File: src/rtl/sr_latch_bank_pkg.sv
// Shared constants for the set/reset storage bank.
// Latency: none (declarations only).
// Backpressure: none.
package sr_bank_pkg;

    // What a channel does when synchronised s and r are both high.
    localparam int MODE_RST_DOM = 0;
    localparam int MODE_SET_DOM = 1;
    localparam int MODE_TOGGLE  = 2;
    localparam int MODE_HOLD    = 3;

    // Largest value a saturating counter of the given width can hold.
    function automatic int cnt_max(input int w);
        return (1 << w) - 1;
    endfunction

endpackage

File: src/rtl/sr_latch_bank_if.sv
// Request/status bundle of the set/reset bank.
// Latency: none (wiring only).
// Backpressure: none; all signals are levels or single-cycle pulses.
interface sr_latch_bank_if #(
    parameter int N_CH  = 8,
    parameter int CNT_W = 4
);
    logic [N_CH-1:0]       s;
    logic [N_CH-1:0]       r;
    logic                  clr_flags;
    logic [N_CH-1:0]       q;
    logic [N_CH-1:0]       qn;
    logic [N_CH-1:0]       chg;
    logic [N_CH-1:0]       conflict;
    logic [N_CH*CNT_W-1:0] set_cnt;

    modport master (
        output s, r, clr_flags,
        input  q, qn, chg, conflict, set_cnt
    );

    modport slave (
        input  s, r, clr_flags,
        output q, qn, chg, conflict, set_cnt
    );
endinterface

File: src/rtl/sr_latch_bank_cell.sv
// One storage channel: s/r synchroniser, next-state decision, change flag, set counter.
// Latency: input change reaches q after SYNC_STAGES+1 rising edges.
// Backpressure: none; inputs are levels, sampled every cycle.
module sr_cell
    import sr_bank_pkg::*;
#(
    parameter int SYNC_STAGES   = 2,
    parameter int CNT_W         = 4,
    parameter int CONFLICT_MODE = MODE_RST_DOM
) (
    input  logic             clk,
    input  logic             rst,
    input  logic             s_i,
    input  logic             r_i,
    input  logic             clr_flags_i,
    output logic             q_o,
    output logic             qn_o,
    output logic             chg_o,
    output logic             conflict_o,
    output logic [CNT_W-1:0] set_cnt_o
);
    localparam logic [CNT_W-1:0] CNT_MAX = CNT_W'(cnt_max(CNT_W));

    logic             ss, rs;
    logic             q_q, q_d;
    logic             conflict_q, conflict_d;
    logic             chg_q, chg_d;
    logic [CNT_W-1:0] cnt_q, cnt_d;
    logic             rise, changed;

    generate
        if (SYNC_STAGES == 0) begin : g_bypass
            assign ss = s_i;
            assign rs = r_i;
        end else begin : g_sync
            logic [1:0] sync_q [SYNC_STAGES];

            // Shift the {s,r} pair down the synchroniser chain.
            always_ff @(posedge clk) begin
                if (rst) begin
                    for (int k = 0; k < SYNC_STAGES; k++) sync_q[k] <= 2'b00;
                end else begin
                    sync_q[0] <= {s_i, r_i};
                    for (int k = 1; k < SYNC_STAGES; k++) sync_q[k] <= sync_q[k-1];
                end
            end

            assign {ss, rs} = sync_q[SYNC_STAGES-1];
        end
    endgenerate

    // Decide next q, flag conflicts, and derive the change flag and counter updates.
    always_comb begin
        q_d        = q_q;
        conflict_d = 1'b0;
        case ({ss, rs})
            2'b10: q_d = 1'b1;
            2'b01: q_d = 1'b0;
            2'b11: begin
                conflict_d = 1'b1;
                if (CONFLICT_MODE == MODE_RST_DOM)      q_d = 1'b0;
                else if (CONFLICT_MODE == MODE_SET_DOM) q_d = 1'b1;
                else if (CONFLICT_MODE == MODE_TOGGLE)  q_d = ~q_q;
                else                                    q_d = q_q;
            end
            default: q_d = q_q;
        endcase

        rise    = q_d & ~q_q;
        changed = q_d ^ q_q;

        // A change in the clearing cycle survives the clear.
        chg_d = (chg_q & ~clr_flags_i) | changed;

        cnt_d = clr_flags_i ? '0 : cnt_q;
        if (rise && (cnt_d != CNT_MAX)) cnt_d = cnt_d + CNT_W'(1);
    end

    // State register; reset beats every other update.
    always_ff @(posedge clk) begin
        if (rst) begin
            q_q        <= 1'b0;
            conflict_q <= 1'b0;
            chg_q      <= 1'b0;
            cnt_q      <= '0;
        end else begin
            q_q        <= q_d;
            conflict_q <= conflict_d;
            chg_q      <= chg_d;
            cnt_q      <= cnt_d;
        end
    end

    assign q_o        = q_q;
    assign qn_o       = ~q_q;
    assign chg_o      = chg_q;
    assign conflict_o = conflict_q;
    assign set_cnt_o  = cnt_q;
endmodule

File: src/rtl/sr_latch_bank.sv
// Bank of N_CH independent clocked set/reset channels with debug flags and counters.
// Latency: SYNC_STAGES+1 cycles from s/r change to q change.
// Backpressure: none; every channel accepts its inputs every cycle.
module sr_latch_bank
    import sr_bank_pkg::*;
#(
    parameter int N_CH          = 8,
    parameter int SYNC_STAGES   = 2,
    parameter int CNT_W         = 4,
    parameter int CONFLICT_MODE = MODE_RST_DOM
) (
    input  logic              clk,
    input  logic              rst,
    sr_latch_bank_if.slave    bus
);
    generate
        if (SYNC_STAGES < 0 || SYNC_STAGES > 3) begin : g_bad_sync
            $error("sr_latch_bank: SYNC_STAGES must be 0..3");
        end
        if (CONFLICT_MODE < MODE_RST_DOM || CONFLICT_MODE > MODE_HOLD) begin : g_bad_mode
            $error("sr_latch_bank: CONFLICT_MODE must be 0..3");
        end
        if (CNT_W < 1) begin : g_bad_cnt
            $error("sr_latch_bank: CNT_W must be at least 1");
        end
    endgenerate

    logic [N_CH-1:0]       q_w, qn_w, chg_w, conflict_w;
    logic [N_CH*CNT_W-1:0] cnt_w;

    generate
        for (genvar g = 0; g < N_CH; g++) begin : g_ch
            sr_cell #(
                .SYNC_STAGES   (SYNC_STAGES),
                .CNT_W         (CNT_W),
                .CONFLICT_MODE (CONFLICT_MODE)
            ) u_cell (
                .clk         (clk),
                .rst         (rst),
                .s_i         (bus.s[g]),
                .r_i         (bus.r[g]),
                .clr_flags_i (bus.clr_flags),
                .q_o         (q_w[g]),
                .qn_o        (qn_w[g]),
                .chg_o       (chg_w[g]),
                .conflict_o  (conflict_w[g]),
                .set_cnt_o   (cnt_w[g*CNT_W +: CNT_W])
            );
        end
    endgenerate

    assign bus.q        = q_w;
    assign bus.qn       = qn_w;
    assign bus.chg      = chg_w;
    assign bus.conflict = conflict_w;
    assign bus.set_cnt  = cnt_w;
endmodule

File: src/flat_wrapper.sv
// flat-port wrapper written by rule: the top's interface ports become plain ports
module sr_latch_bank_flat import sr_bank_pkg::*;
#(
    parameter int N_CH          = 8,
    parameter int SYNC_STAGES   = 2,
    parameter int CNT_W         = 4,
    parameter int CONFLICT_MODE = MODE_RST_DOM
)
  (clk, rst, bus_s, bus_r, bus_clr_flags, bus_q, bus_qn, bus_chg, bus_conflict, bus_set_cnt);
  sr_latch_bank_if #(.N_CH(N_CH), .CNT_W(CNT_W)) bus_i ();
  input  logic clk;
  input  logic rst;
  input wire logic [$bits(bus_i.s)-1:0] bus_s;
  input wire logic [$bits(bus_i.r)-1:0] bus_r;
  input wire logic [$bits(bus_i.clr_flags)-1:0] bus_clr_flags;
  output wire logic [$bits(bus_i.q)-1:0] bus_q;
  output wire logic [$bits(bus_i.qn)-1:0] bus_qn;
  output wire logic [$bits(bus_i.chg)-1:0] bus_chg;
  output wire logic [$bits(bus_i.conflict)-1:0] bus_conflict;
  output wire logic [$bits(bus_i.set_cnt)-1:0] bus_set_cnt;
  assign bus_i.s = bus_s;
  assign bus_i.r = bus_r;
  assign bus_i.clr_flags = bus_clr_flags;
  assign bus_q = bus_i.q;
  assign bus_qn = bus_i.qn;
  assign bus_chg = bus_i.chg;
  assign bus_conflict = bus_i.conflict;
  assign bus_set_cnt = bus_i.set_cnt;
  sr_latch_bank #(.N_CH(N_CH), .SYNC_STAGES(SYNC_STAGES), .CNT_W(CNT_W), .CONFLICT_MODE(CONFLICT_MODE)) u_core (.clk(clk), .rst(rst), .bus(bus_i));
endmodule
File: config.mk
export PLATFORM = ihp-sg13g2
export DESIGN_NAME = sr_latch_bank_flat
export DESIGN_NICKNAME = d
export VERILOG_FILES = /design/src/rtl/sr_latch_bank_pkg.sv /design/src/rtl/sr_latch_bank_if.sv /design/src/rtl/sr_latch_bank_cell.sv /design/src/rtl/sr_latch_bank.sv /design/src/flat_wrapper.sv
export SDC_FILE = /design/constraint.sdc
export NUM_CORES = 1
export LEC_CHECK = 0
export BUFFER_PORTS_ARGS = -buffer_cell sg13g2_buf_2
export CAP_MARGIN = 20
export CORE_ASPECT_RATIO = 0.9
export CORE_UTILIZATION = 56
export CTS_BUF_LIST = sg13g2_buf_4 sg13g2_buf_8
export DETAILED_ROUTE_END_ITERATION = 7
export HOLD_SLACK_MARGIN = 0.08
export PLACE_DENSITY = 0.83
export REMOVE_ABC_BUFFERS = 1
export SETUP_SLACK_MARGIN = 0.4
export SLEW_MARGIN = 20
export SYNTH_ARGS = -nofsm -noshare
export SYNTH_HDL_FRONTEND = slang
export SYNTH_SLANG_ARGS = --single-unit
export TNS_END_PERCENT = 50
File: constraint.sdc
create_clock -name clk -period 1.1 [get_ports clk]
set_input_delay 0.165 -clock clk [delete_from_list [all_inputs] [get_ports clk]]
set_output_delay 0.165 -clock clk [all_outputs]
set_load 0.02 [all_outputs]
==> impl_metrics.ini <==
[status]
status = finished with violations
violations = fanout limit

[clock_tree]
insertion_delay_ns = 0.33
cts.sink_count = 88
cts_buffer_depth = 2
cts_tree = built
clk_pin_slew_ns = 0.04
cts_made_buffers = 17
root_buffer = buf_4
cts_htree_levels = 4

[sta]
finalHoldViolCount = 0
fin_crit_sh = 0.7996
fmax_ghz = 1.137
slew_headroom = 0.9098
setup_viol = 0
fin_skew_ns = 0.002297
finalCriticalPeriod_ns = 0.8796
rsz0062_at_grt = yes
slew_viol_final = 0
tns_ns = 0
tightestPinTransition_ns = 0.2262
drv_fanout = 1
holdWs_ns = 0.1218

[placement]
post-dp-hpwl_mm = 9.027
port_buffers = 82
placed_cell_area_mm2 = 0.008094
gp_congestion = 0.5357

[power]
p_leak_nw = 206.3
vdd_drop_max_v = 0.007695
power_density_mw_per_mm2 = 668.0

[logic_synthesis]
synth-seq-cells = 88
avgSynthCellArea_um2 = 18.99
ys_types = 29
synthCells = 363
yosysWarnings = 1
syn_area_mm2 = 0.006893
synth_seq_area_share = 0.6254

[critical_path]
cp-end-kind = flop
start_kind = flop
worstPathMaxFanout = 5
crit_type = reg2reg
crit_arrival_ns = 1.06
cp_data_required_time_ns = 1.28

[drt]
wire_per_inst_um = 24.54
dr_wl_metal3_mm = 5.493
routed_wl_mm = 15.09
wl_metal2_mm = 8.670
drc_errors = 0
drtAntennaViolNets = 0
first_pass_iters = 4
vias = 3364
vias_per_cell = 5.470
dr_wl_metal4_um = 929
drt_iter0_drc = 259

[die]
ios = 83
die_x_um = 151.9
start_util = 0.5790
rows = 27
die_h_um = 140.3
die-area_mm2 = 0.02131
core_area_mm2 = 0.01190
tap_cells = 0

[finish]
fin_area_mm2 = 0.01024
area_delta_synth_final_pct = 48.57
drive_gt1_frac = 0.3138
n_antenna_cell = 0
nets = 628

[global_route]
grt_max_degree = 17
grt_first_pass_wirelength_mm = 22.10
antenna_found_initial = 0
grt_overflow = 0
gr-usage-all-layers = 0.09259
first_global_vias = 3215

[min_path]
hold_class = in2reg

[flow_run]
drv_cap = 0
==> path summary, 6_finish.rpt <==
kind | from | to | slack [ns] | depth (start not counted)
worst max register to register | u_core.g_ch[5].u_cell.g_sync.sync_q[0][3] | u_core.g_ch[5].u_cell.set_cnt_o[2] | 0.22 | 4
worst min register to register | u_core.g_ch[0].u_cell.g_sync.sync_q[0][0] | u_core.g_ch[0].u_cell.g_sync.sync_q[0][2] | 0.26 | 1
worst min-delay path | rst | u_core.g_ch[3].u_cell.conflict_o | 0.12 | 3
worst max-delay path | u_core.g_ch[5].u_cell.g_sync.sync_q[0][3] | u_core.g_ch[5].u_cell.set_cnt_o[2] | 0.22 | 4
==> where the power goes <==
part           total, mW  switching [mW]  internal (mW)
Clock               1.93           0.809           1.12
Combinational      0.423           0.205          0.218
Sequential          4.49          0.0479           4.44
==> cells in the final DEF, fill, tap and decap left out, drive strengths merged <==
cell / synthesis / layout
a22oi: 5 / 5
nand2b: 8 / 8
and3: 8 / 8
mux2: 4 / 4
and4: 11 / 11
a21oi: 30 / 30
nand4: 2 / 2
a21o: 3 / 3
and2: 7 / 7
nor2: 23 / 23
nor3: 22 / 22
buf: 43 / 184
tiehi: 1 / 88
or3: 2 / 2
a221oi: 7 / 7
dlygate4sd3: 0 / 16
nand3b: 6 / 6
nand2: 15 / 15
inv: 20 / 28
nor4: 3 / 3
dfrbpq: 88 / 88
o21ai: 4 / 4
nor2b: 40 / 40
nand3: 11 / 11
==> logic make-up after synthesis <==
kind of cell / after synthesis / share of synthesized area
AOI/OAI and AO/OA: 49 / 0.07289
buffers and inverters: 63 / 0.06370
DFF: 88 / 0.6254
muxes: 4 / 0.01053
other: 1 / 0.001053
and+or+nand+nor: 158 / 0.2264
==> repair_timing <==
action | CTS | global route
endpoints found under the hold margin | 16 | 0
endpoints found under the setup margin | 101 | 104
pin swaps | 11 | 30
setup buffers | 44 | 20
gates resized for setup | 90 | 46
hold buffers | 16 | 0
==> cell usage after synthesis (all sizes together) <==
library cell | number | share of area
nor2 | 23 | 0.024
nand4 | 2 | 0.0032
a21oi | 30 | 0.039
tiehi | 1 | 0.0011
buf | 43 | 0.048
mux2 | 4 | 0.011
and3 | 8 | 0.015
and4 | 11 | 0.023
or3 | 2 | 0.0037
dfrbpq | 88 | 0.63
nor2b | 40 | 0.053
nand3 | 11 | 0.014
o21ai | 4 | 0.0053
nor3 | 22 | 0.032
nand2b | 8 | 0.012
nand3b | 6 | 0.011
and2 | 7 | 0.0092
a22oi | 5 | 0.0079
nand2 | 15 | 0.016
a221oi | 7 | 0.015
nor4 | 3 | 0.0095
a21o | 3 | 0.0055
inv | 20 | 0.016
==> registers in the layout, summed over array words and instances (netlist names) <==
| name | flops |
|---|---|
| u_core.g_ch.u_cell.q_o | 8 |
| u_core.g_ch.u_cell.g_sync.sync_q | 32 |
| u_core.g_ch.u_cell.conflict_o | 8 |
| u_core.g_ch.u_cell.chg_o | 8 |
| u_core.g_ch.u_cell.set_cnt_o | 32 |
==> critical path, cell delays in order (launching register included) <==
cell	delay (ns)
dfrbpq_2	0.19
inv_2	0.03
nor3_2	0.17
nand3_1	0.14
a221oi_1	0.19
==> metal layers <==
| layer | GRT usage | part of all wire | up-vias |
|---|---|---|---|
| Metal2 | 0.2719 | 0.57 | 1534 |
| Metal3 | 0.1185 | 0.36 | 143 |
| Metal5 | 0 | 0 | - |
| Metal4 | 0.001309 | 0.062 | 0 |
| Metal1 | - | - | 1687 |
==> area by class of cell <==
cell class	instances	area [µm²]
Inverter	20	130.6
Clock inverter	8	43.55
Fill cell	365	1664
Timing Repair Buffer	183	2410
Multi-Input combinational cell	211	2228
Sequential cell	88	4398
Clock buffer	17	391.9
Tie cell	88	638.7
==> through the flow <==
step / util / worst slack [ns] / cells / power, mW
final: 0.8602 / 0.2204 / 615 / 6.841
after global routing: 0.8602 / 0.1767 / 615 / 7.040
after CTS: 0.8238 / 0.2520 / 595 / 6.783
after detailed placement: 0.6799 / 0.1559 / 510 / 4.778
after global placement: 0.6799 / 0.1670 / 510 / 4.767
after floorplan: - / 0.1792 / 407 / 4.646
Power figures use the tool's default switching activity.
